File: src/rtl/rr_mux_sched_pkg.sv
// Shared definitions for the round-robin mux scheduler: channel count,
// FSM state encoding and default datapath widths.
package rr_mux_sched_pkg;

  localparam int NUM_CH     = 4;
  localparam int DEF_WIDTH  = 4;
  localparam int DEF_SWIDTH = 2;

  // The output register is either empty (IDLE) or holding a transfer (HOLD).
  localparam logic [0:0] ST_IDLE = 1'b0;
  localparam logic [0:0] ST_HOLD = 1'b1;

endpackage

File: src/rtl/mux_case.sv
// Plain 4:1 case-statement multiplexer used for channel data selection.
module mux_case #(
  parameter int width  = 4,
  parameter int swidth = 2
) (
  input  logic [width-1:0]  i0,
  input  logic [width-1:0]  i1,
  input  logic [width-1:0]  i2,
  input  logic [width-1:0]  i3,
  input  logic [swidth-1:0] sel,
  output logic [width-1:0]  y
);

  // Route the selected channel to the output.
  always_comb begin
    y = i0;
    case (sel[1:0])
      2'd0:    y = i0;
      2'd1:    y = i1;
      2'd2:    y = i2;
      default: y = i3;
    endcase
  end

endmodule

File: src/rtl/rr_mux_sched.sv
// Round-robin scheduler for four request channels feeding one registered
// output slot. The arbiter picks a winner starting after the last granted
// channel; the FSM loads the output register whenever it is empty or being
// drained in the same cycle, giving one transfer per cycle back-to-back.
module rr_mux_sched
  import rr_mux_sched_pkg::*;
#(
  parameter int width  = DEF_WIDTH,
  parameter int swidth = DEF_SWIDTH
) (
  input  logic              clk,
  input  logic              rst,
  input  logic [3:0]        req,
  input  logic [width-1:0]  i0,
  input  logic [width-1:0]  i1,
  input  logic [width-1:0]  i2,
  input  logic [width-1:0]  i3,
  input  logic              out_ready,
  output logic [3:0]        gnt,
  output logic [swidth-1:0] sel,
  output logic [width-1:0]  out_data,
  output logic              out_valid,
  output logic [swidth-1:0] out_ch
);

  logic [0:0]        state_q, state_d;
  logic [swidth-1:0] last_q, last_d;
  logic [width-1:0]  out_data_q, out_data_d;
  logic [swidth-1:0] out_ch_q, out_ch_d;

  logic              any_req;
  logic              found;
  logic              load;
  logic [1:0]        idx;
  logic [swidth-1:0] winner;
  logic [width-1:0]  mux_y;

  assign any_req = |req;

  // Round-robin search: scan channels last+1, last+2, ... and take the first requester.
  always_comb begin
    found  = 1'b0;
    winner = last_q;
    idx    = '0;
    for (int k = 1; k <= NUM_CH; k++) begin
      idx = last_q[1:0] + 2'(k);
      if (!found && req[idx]) begin
        found  = 1'b1;
        winner = swidth'(idx);
      end
    end
  end

  // A load happens when a requester exists and the slot is empty or draining; reset blocks it.
  always_comb begin
    load = !rst && found && ((state_q == ST_IDLE) || out_ready);
    sel  = load ? winner : last_q;
    gnt  = load ? (4'b0001 << winner) : 4'b0000;
  end

  mux_case #(
    .width  (width),
    .swidth (swidth)
  ) u_mux (
    .i0  (i0),
    .i1  (i1),
    .i2  (i2),
    .i3  (i3),
    .sel (sel),
    .y   (mux_y)
  );

  // Next-state logic: load the winner, drain to IDLE, or hold everything stable.
  always_comb begin
    state_d    = state_q;
    last_d     = last_q;
    out_data_d = out_data_q;
    out_ch_d   = out_ch_q;
    if (load) begin
      state_d    = ST_HOLD;
      last_d     = winner;
      out_data_d = mux_y;
      out_ch_d   = winner;
    end else if ((state_q == ST_HOLD) && out_ready && !any_req) begin
      state_d = ST_IDLE;
    end
  end

  // State registers; reset empties the slot and makes channel 0 first in line.
  always_ff @(posedge clk) begin
    if (rst) begin
      state_q    <= ST_IDLE;
      last_q     <= swidth'(NUM_CH - 1);
      out_data_q <= '0;
      out_ch_q   <= '0;
    end else begin
      state_q    <= state_d;
      last_q     <= last_d;
      out_data_q <= out_data_d;
      out_ch_q   <= out_ch_d;
    end
  end

  assign out_valid = (state_q == ST_HOLD);
  assign out_data  = out_data_q;
  assign out_ch    = out_ch_q;

endmodule

File: config.mk
export PLATFORM = ihp-sg13g2
export DESIGN_NAME = rr_mux_sched
export DESIGN_NICKNAME = d
export VERILOG_FILES = /design/src/rtl/rr_mux_sched_pkg.sv /design/src/rtl/mux_case.sv /design/src/rtl/rr_mux_sched.sv
export SDC_FILE = /design/constraint.sdc
export NUM_CORES = 1
export LEC_CHECK = 0
export ABC_AREA = 1
export BUFFER_PORTS_ARGS = -buffer_cell sg13g2_buf_2
export CAP_MARGIN = 0
export CORE_MARGIN = 17
export CORE_UTILIZATION = 35
export DETAILED_ROUTE_END_ITERATION = 12
export SYNTH_ARGS = -nofsm -noshare
export SYNTH_HDL_FRONTEND = slang
export SYNTH_SLANG_ARGS = --single-unit
File: constraint.sdc
create_clock -name clk -period 2.6 [get_ports clk]
set_input_delay 0.26 -clock clk [delete_from_list [all_inputs] [get_ports clk]]
set_output_delay 0.26 -clock clk [all_outputs]
set_load 0.02 [all_outputs]
==> results of run 1 <==
-- stage by stage --
stage / hold slack [ps] / setup slack, ps / cell area (µm²) / util [%] / std cells
2_1_floorplan: 346 / 1200 / 1640 / - / 143
3_3_place_gp: 302 / 865 / 1930 / 45.1 / 180
3_5_place_dp: 309 / 776 / 1930 / 45.1 / 180
4_1_cts: 304 / 563 / 1970 / 45.9 / 184
5_1_grt: 311 / 386 / 1970 / 45.9 / 184
6_report: 309 / 572 / 1970 / 45.9 / 184
-- layout make-up --
class                   count  area [µm²]
clock inverters             1        5.44
tie cells                   9        65.3
flip-flops and latches      9         441
inverters                  13        83.5
multi-input cells         109         991
repair buffers             40         354
fillers                   290        2320
clock buffers               3        27.2
-- sequential cells by signal, summed over array words and instances (netlist names) --
register	count
out_ch	2
out_data	4
out_valid	1
last_q	2
-- layout by cell type, fill, tap and decap left out --
cell | synthesis | final
nor2b_1 | 2 | 2
inv_8 | 1 | 1
xor2_1 | 1 | 1
nand2_2 | 16 | 16
nor2b_2 | 4 | 4
inv_1 | 12 | 13
nand3_1 | 19 | 19
nor2_2 | 1 | 1
dfrbpq_1 | 9 | 9
nor2_1 | 11 | 11
nor3_2 | 4 | 4
a21oi_1 | 8 | 8
nor3_1 | 1 | 1
a21oi_2 | 1 | 1
buf_2 | 0 | 38
buf_1 | 2 | 5
tiehi | 1 | 9
nand2_1 | 39 | 39
xnor2_1 | 1 | 1
a22oi_1 | 1 | 1
-- worst paths after layout --
path / to / slack, ps / depth (start not counted)
worst max register to register: out_data[2]$_SDFFE_PP0P_ / 750 / 16
worst min register to register: out_ch[1]$_SDFFE_PP0P_ / 320 / 2
worst max-delay path: sel[1] / 570 / 12
worst min-delay path: out_valid$_SDFFE_PP0P_ / 310 / 4
-- logic make-up after synthesis --
logic type	after synthesis
XOR/XNOR	2
other	1
flip-flops	9
buffers and inverters	16
AO/OA/AOI/OAI	10
AND/OR/NAND/NOR	97
-- Yosys cell counts --
library cell,n
nor3_2,4
nor2b_1,2
nor2b_2,4
inv_8,1
dfrbpq_1,9
nor2_1,11
a22oi_1,1
xnor2_1,1
buf_16,1
nor3_1,1
nand2_1,39
a21oi_2,1
nand3_1,19
xor2_1,1
a21oi_1,8
inv_1,12
nand2_2,16
buf_1,2
nor2_2,1
tiehi,1
-- metal layers --
layer   part of all wire, %  vias to the layer above  GRT usage [%]
Metal5                    0                        -              0
Metal4                  1.3                        0              0
Metal3                   45                       12           8.26
Metal2                   53                      390           12.1
Metal1                    -                      521              -
-- worst max-delay path, delay by kind of cell (launching register included) --
family	cells	cell delay (ps)
AND/OR/NAND/NOR	8	640
XOR/XNOR	1	240
buffers and inverters	3	520
flip-flops	1	220
-- power by group --
part	internal (µW)	switching [µW]	total, µW
combinational	188	344	532
sequential	236	17.8	254
clock	24.2	32.8	57.1
total	448	395	844
==> reports/qor.txt, run 1 <==
status: completed
first-pass GRT wire length: 5780 µm
warning count from the yosys run: 1
Layout Nets: 208
Final ANT Viol Nets: 0
Total GRT Usage: 4.96%
FP Rows: 17
Detail Placement HPWL: 2920 µm
Max-cap violations: 0
crit end category: primary output
I/O pin cnt: 36
share of cells above drive strength 1: 35.3%
sequential area share after synthesis: 27.9%
mean area per synthesized cell: 11.7 µm²
Num CTS Buffers: 3
number of diodes: 0
startpoint types: register
Slew @ Worst Pin: 219 ps
largest net degree at the start of global routing: 9
number of global-route vias before repair: 1003
Metal3 WL: 1580 µm
CTS root buf: buf_2
synthesized cell area: 0.00158 mm²
Hold WC Path Type: primary input to register
drt first pass iters: 4
# Taps: 0
CP max stage cell: xnor2_1
R2R Path Start: last_q[0]$_SDFF_PP1_
Crit. Startpoint: last_q[0]$_SDFF_PP1_
Synth area leader: dfrbpq_1
Tmin final: 2030 ps
worst skew pair latency: 160 ps
DR vias: 923
power density over the cells: 429 mW/mm²
Metal4 wire len: 44 µm
PortBufs: 35
Worst Hold Launch: out_ready
clk slew on worst S/H paths: 60 ps
Worst EP required: 2340 ps
Die Wd: 101 µm
die area: 0.0102 mm²
Seq cells post-synth: 9
Crit Path Max Fanout: 8
total wire length: 3490 µm
Iter 0 DRT Violations: 33
TritonCTS clock tree: built
Pins Over Slew Limit: 0
final setup vio count: 0
Synth cell types: 20
initial antenna violation count: 0
vias per cell: 5.02
final setup TNS: 0 ps
core area: 0.00429 mm²
WL per Instance: 19.0 µm
H-tree depth: 1
worst rel slew slack: 91.3%
post-CTS sizing: 0
Die H: 101 µm
wl on Metal2: 1870 µm
area growth from synthesis to layout: 24.3%
CP Class: register to primary output
Setup Buffers After CTS: 0
P_leak: 0.151 µW
pins over their fanout limit: 0
Synth area leaders: dfrbpq_1 (28%), nand2_1 (18%), nand2_2 (11%)
Arr. time, crit path: 1770 ps
post-synthesis compound-gate area fraction: 6.19%
most used cell, CP: nand2_2
Synth top area share: 27.9%
Initial Util: 36.9%
clock buffer depth: 2
Max stage delay on crit path: 240 ps
Final Hold Vio Count: 0
Clock Skews: 7.42 ps
Placer Congestion: 0.577
simple-gate share of the synthesized area: 54.6%
largest family of logic cells by synthesized area: simple AND/OR/NAND/NOR gates
RSZ-0062 raised after global routing: false
hold_buf cts: 0
XOR/XNOR Fraction of Synth Area: 1.83%
crit share post-route: 78.0%
total power: 844 µW
DRC: 0
CTS Sinks: 9
mux cell area share after synthesis: 0%
GRT overflow: 0
worst vdd ir: 6710 µV
Post-Synthesis Cells: 135
Peak Freq: 493 MHz
CP cell instances: buf_1 > xnor2_1 > nand2_2 > nand2_2 > nand2_1 > nor2_1 > nor3_1 > nor2b_2 > nand2_2 > nand2_2 > buf_1 > buf_2
Power figures use the tool's default switching activity.
==> inputs of run 2 (changes only) <==
==> constraint.sdc (replaced) <==
create_clock -name clk -period 1.75 [get_ports clk]
set_input_delay 0.175 -clock clk [delete_from_list [all_inputs] [get_ports clk]]
set_output_delay 0.175 -clock clk [all_outputs]
set_load 0.02 [all_outputs]
==> reports/qor.txt, run 2 (synthesized netlist as in run 1, its figures left out) <==
status: completed (unchanged)
area growth from synthesis to layout: 26.4% (was 24.3%)
total wire length: 3610 µm (was 3490 µm)
P_leak: 0.147 µW (was 0.151 µW)
first-pass GRT wire length: 5790 µm (was 5780 µm)
WP buf/inv: 1 (was 3)
CP cell instances: xnor2_1 > nand2_2 > a21oi_2 > nand2_2 > nand3_1 > nand2_2 > nand2_1 > nand2_2 > buf_2 > nand3_1 > nand2_1 > nor3_2 > nor2b_2 (was buf_1 > xnor2_1 > nand2_2 > nand2_2 > nand2_1 > nor2_1 > nor3_1 > nor2b_2 > nand2_2 > nand2_2 > buf_1 > buf_2)
combinational power share: 62.9% (was 63.1%)
DR vias: 951 (was 923)
WL per Instance: 19.3 µm (was 19.0 µm)
Placer Congestion: 0.574 (was 0.577)
Final Hold Vio Count: 0 (unchanged)
Die H: 101 µm (unchanged)
H-tree depth: 1 (unchanged)
clock buffer depth: 2 (unchanged)
most frequent cells in the layout: buf_2 (40), nand2_1 (38), nand3_1 (19), nand2_2 (17), inv_1 (13) (was nand2_1 (39), buf_2 (38), nand3_1 (19), nand2_2 (16), inv_1 (13))
R2R Path Start: last_q[0]$_SDFF_PP1_ (unchanged)
delay-heaviest family, CP: simple AND/OR/NAND/NOR gates (unchanged)
RSZ-0062 raised after global routing: false (unchanged)
Critical R2R Capture: out_data[1]$_SDFFE_PP0P_ (was out_data[2]$_SDFFE_PP0P_)
initial antenna violation count: 0 (unchanged)
vias per cell: 5.09 (was 5.02)
number of diodes: 0 (unchanged)
Initial Util: 36.9% (unchanged)
DRC: 0 (unchanged)
CP Class: register to register (was register to primary output)
Seq pwr share: 30.4% (was 30.1%)
Die Wd: 101 µm (unchanged)
TritonCTS clock tree: built (unchanged)
GRT overflow: 0 (unchanged)
Iter 0 DRT Violations: 33 (unchanged)
share of cells above drive strength 1: 37.4% (was 35.3%)
Max-cap violations: 0 (unchanged)
Tmin final: 1590 ps
drt first pass iters: 4 (unchanged)
PortBufs: 35 (unchanged)
Worst Hold Launch: out_ready (unchanged)
Largest register FFs: 4 (unchanged)
worst skew pair latency: 160 ps (about the same)
CTS root buf: buf_2 (unchanged)
CP max stage cell: dfrbpq_2 (was xnor2_1)
final setup vio count: 0 (unchanged)
Crit Path Max Fanout: 8 (unchanged)
worst reg2reg setup slack: 160 ps (was 750 ps)
most common cell after layout, fill and taps aside: buf_2 (was nand2_1)
Slew @ Worst Pin: 182 ps (was 219 ps)
Pins Over Slew Limit: 0 (unchanged)
die area: 0.0102 mm² (unchanged)
Final ANT Viol Nets: 0 (unchanged)
final setup TNS: 0 ps (unchanged)
Hold Crit Endpoint: out_valid$_SDFFE_PP0P_ (unchanged)
Worst R2R Path Depth: 13 (was 16)
pins over their fanout limit: 0 (unchanged)
Total GRT Usage: 5.02% (was 4.96%)
Clock Skews: 3.79 ps (was 7.42 ps)
clk slew on worst S/H paths: 60 ps (about the same)
Hold WC Path Type: primary input to register (unchanged)
hold path depth: 4 (unchanged)
switching portion of total power: 46.9% (was 46.8%)
FP Rows: 17 (unchanged)
core area: 0.00429 mm² (unchanged)
Net Sw Power: 604 µW (was 395 µW)
number of global-route vias before repair: 1000 (was 1003)
largest net degree at the start of global routing: 9 (unchanged)
Worst EP required: 1810 ps (was 2340 ps)
Arr. time, crit path: 1640 ps (was 1770 ps)
Layout Nets: 211 (was 208)
crit end category: register (was primary output)
crit share post-route: 90.7%
Clock power frac: 6.7% (was 6.8%)
# Taps: 0 (unchanged)
Max stage delay on crit path: 270 ps (was 240 ps)
hold slack: 213 ps (was 309 ps)
CTS Sinks: 9 (unchanged)
worst rel slew slack: 92.7% (was 91.3%)
power density over the cells: 643 mW/mm² (was 429 mW/mm²)
Num CTS Buffers: 3 (unchanged)
Peak Freq: 630 MHz
I/O pin cnt: 36 (unchanged)
worst vdd ir: 18900 µV (was 6710 µV)
startpoint types: register (unchanged)
Detail Placement HPWL: 3020 µm (was 2920 µm)
Int Pwr: 683 µW (was 448 µW)
total power: 1290 µW (was 844 µW)
most used cell, CP: nand2_2 (unchanged)
run 2: worst min-delay path, cell delays in order:
cell and delay (ps):
buf_2 50, inv_1 30, nand2_1 30, a21oi_1 50
run 2: repair_timing:
| item | CTS | global route |
|---|---|---|
| endpoints found under the setup margin | 0 | 10 |
| setup buffers | 0 | 2 |
| hold buffers | 0 | 0 |
| gates resized for setup | 0 | 5 |
run 2: power by group through the flow:
stage,Sequential (µW),Clock [µW],Combinational [µW]
after floorplan,403,0,581
after detailed placement,393,0,786
after global placement,391,0,765
final,391,86.6,809
after global routing,398,99.3,896
after CTS,388,89.4,788
run 2: layout make-up:
| class | instances | area (µm²) |
|---|---|---|
| Multi-Input combinational cell | 109 | 994 |
| Inverter | 13 | 83.5 |
| Timing Repair Buffer | 43 | 379 |
| Sequential cell | 9 | 445 |
| Fill cell | 300 | 2290 |
| Tie cell | 9 | 65.3 |
| Clock buffer | 3 | 27.2 |
| Clock inverter | 1 | 5.44 |
run 2: through the flow:
stage,utilization (%),setup WS (ps),area (µm²),std cells
CTS,46.0,42.6,1970,185
global placement,45.3,162,1940,181
finish,46.6,162,2000,187
global route,46.6,9.15,2000,187
detailed placement,45.3,68.9,1940,181
floorplan,-,350,1640,143
run 2: how the worst max path moves through the flow:
stage / depth (start not counted) / startpoint / to / slack (ps)
after global placement: 13 / last_q[0]$_SDFF_PP1_ / out_data[2]$_SDFFE_PP0P_ / 160
after floorplan: 13 / last_q[0]$_SDFF_PP1_ / out_data[1]$_SDFFE_PP0P_ / 350
after detailed placement: 13 / last_q[0]$_SDFF_PP1_ / out_data[1]$_SDFFE_PP0P_ / 70
final: 13 / last_q[0]$_SDFF_PP1_ / out_data[1]$_SDFFE_PP0P_ / 160
after global routing: 10 / last_q[0]$_SDFF_PP1_ / gnt[1] / 9
after CTS: 14 / last_q[0]$_SDFF_PP1_ / out_data[0]$_SDFFE_PP0P_ / 40
run 2: per-layer routing:
metal   vias to the layer above  GRT usage [%]  part of all wire, %  wire, µm
Metal1                      528              -                    -         -
Metal2                      405           12.5                   52      1880
Metal3                       18           8.12                   45      1640
Metal4                        0              0                  2.5        90
Metal5                        -              0                    0         0
==> inputs of run 3 (changes only) <==
--- a/config.mk
+++ b/config.mk
@@ -11,6 +11,7 @@
 export CORE_MARGIN = 17
 export CORE_UTILIZATION = 35
 export DETAILED_ROUTE_END_ITERATION = 12
+export PLACE_DENSITY = 0.64
 export SYNTH_ARGS = -nofsm -noshare
 export SYNTH_HDL_FRONTEND = slang
 export SYNTH_SLANG_ARGS = --single-unit
==> reports/qor.txt, run 3 (synthesized netlist as in run 1, its figures left out) <==
Total GRT Usage: 4.84% (was 5.02%)
I/O pin cnt: 36 (unchanged)
Final Cell Area: 0.00208 mm² (was 0.00200 mm²)
Initial Util: 36.9% (unchanged)
Final Hold Vio Count: 0 (unchanged)
first-pass GRT wire length: 5710 µm (was 5790 µm)
most common cell after layout, fill and taps aside: buf_2 (unchanged)
Clock Skews: 9.45 ps (was 3.79 ps)
most frequent cells in the layout: buf_2 (41), nand2_1 (38), nand3_1 (19), nand2_2 (17), buf_1 (14) (was buf_2 (40), nand2_1 (38), nand3_1 (19), nand2_2 (17), inv_1 (13))
power density over the cells: 648 mW/mm² (was 643 mW/mm²)
Largest register FFs: 4 (unchanged)
worst vdd ir: 6010 µV (was 18900 µV)
Arr. time, crit path: 1690 ps (was 1640 ps)
Detail Placement HPWL: 3000 µm (was 3020 µm)
startpoint types: register (unchanged)
Layout Nets: 220 (was 211)
number of global-route vias before repair: 1002 (was 1000)
share of cells above drive strength 1: 37.8% (was 37.4%)
drt first pass iters: 4 (unchanged)
Num CTS Buffers: 3 (unchanged)
Hold WC Path Type: primary input to register (unchanged)
Placer Congestion: 0.554 (was 0.574)
crit share post-route: 93.6% (was 90.7%)
CTS Sinks: 9 (unchanged)
Max-cap violations: 0 (unchanged)
total power: 1350 µW (was 1290 µW)
pins over their fanout limit: 0 (unchanged)
total wire length: 3740 µm (was 3610 µm)
DR vias: 1000 (was 951)
Tmin final: 1640 ps (was 1590 ps)
Crit Path Max Fanout: 8 (unchanged)
hold slack: 207 ps (was 213 ps)
CTS root buf: buf_2 (unchanged)
PortBufs: 35 (unchanged)
worst rel slew slack: 92.0% (was 92.7%)
worst skew pair latency: 170 ps (was 160 ps)
final setup vio count: 0 (unchanged)
CP Class: register to register (unchanged)
Slew @ Worst Pin: 201 ps (was 182 ps)
Die Wd: 101 µm (unchanged)
Final ANT Viol Nets: 0 (unchanged)
H-tree depth: 1 (unchanged)
WL per Instance: 19.1 µm (was 19.3 µm)
vias per cell: 5.10 (was 5.09)
P_leak: 0.144 µW (was 0.147 µW)
crit end category: register (unchanged)
Peak Freq: 610 MHz (was 630 MHz)
clock buffer depth: 2 (unchanged)
initial antenna violation count: 0 (unchanged)
worst reg2reg setup slack: 110 ps (was 160 ps)
DRC: 0 (unchanged)
# Taps: 0 (unchanged)
placed inst area: 0.00196 mm² (was 0.00194 mm²)
GRT overflow: 0 (unchanged)
number of diodes: 0 (unchanged)
largest net degree at the start of global routing: 9 (unchanged)
die area: 0.0102 mm² (unchanged)
clk slew on worst S/H paths: 70 ps (was 60 ps)
core area: 0.00429 mm² (unchanged)
Die H: 101 µm (unchanged)
Worst EP required: 1800 ps (was 1810 ps)
Iter 0 DRT Violations: 52 (was 33)
FP Rows: 17 (unchanged)
status: completed (unchanged)
Layout Utilization: 48.5% (was 46.6%)
area growth from synthesis to layout: 31.5% (was 26.4%)
TritonCTS clock tree: built (unchanged)
final setup TNS: 0 ps (unchanged)
Pins Over Slew Limit: 0 (unchanged)
## run 3: final timing paths
check / start / to / cells past startpoint
hold / removal: out_ready / out_valid$_SDFFE_PP0P_ / 4
setup reg to reg: last_q[0]$_SDFF_PP1_ / out_data[2]$_SDFFE_PP0P_ / 16
setup / recovery: last_q[0]$_SDFF_PP1_ / out_data[2]$_SDFFE_PP0P_ / 16
hold reg to reg: out_ch[1]$_SDFFE_PP0P_ / out_ch[1]$_SDFFE_PP0P_ / 2
## run 3: through the flow
step | worst slack, ps | instances
after global routing | -56.1 | 196
final | 111 | 196
after global placement | 61.5 | 183
after detailed placement | 19.8 | 183
after CTS | 6.14 | 187
after floorplan | 350 | 143
## run 3: worst max-delay path, stage by stage, from the launching register on
cell      delay (ps)
dfrbpq_2         280
buf_1            110
nand2_1           80
nand2_2           70
nand2_2           70
nand2_2           80
nor2b_2           40
nand2_2           60
nand2_2           60
nand2_1           40
nand2_1          100
nand2_1           70
nand2_1          170
nand3_1           80
nand2_1           80
nor3_2           100
nor2b_2           40
## run 3: area by class of cell
| cell class | instances | area (µm²) |
|---|---|---|
| tie cells | 9 | 65.3 |
| flip-flops and latches | 9 | 443 |
| multi-input cells | 109 | 1010 |
| repair buffers | 52 | 446 |
| clock inverters | 1 | 5.44 |
| fillers | 289 | 2210 |
| inverters | 13 | 85.3 |
| clock buffers | 3 | 27.2 |
## run 3: routing by layer
metal   vias up  routed length, µm  GRT usage (%)
Metal1      547                  -              -
Metal2      447               2180           12.8
Metal3        6               1540           7.33
Metal4        0                 12              0
Metal5        -                  0              0
## run 3: power by group
group	internal (µW)	total, µW	switching [µW]
Sequential	352	385	32.7
Clock	36.0	88.8	52.7
Combinational	326	874	548
## run 3: repair_timing
| action | 4_1_cts | 5_1_grt |
|---|---|---|
| gates resized for setup | 1 | 7 |
| setup buffers | 0 | 9 |
| pin swaps | 0 | 4 |
| setup endpoints to repair | 3 | 8 |
| hold buffers | 0 | 0 |
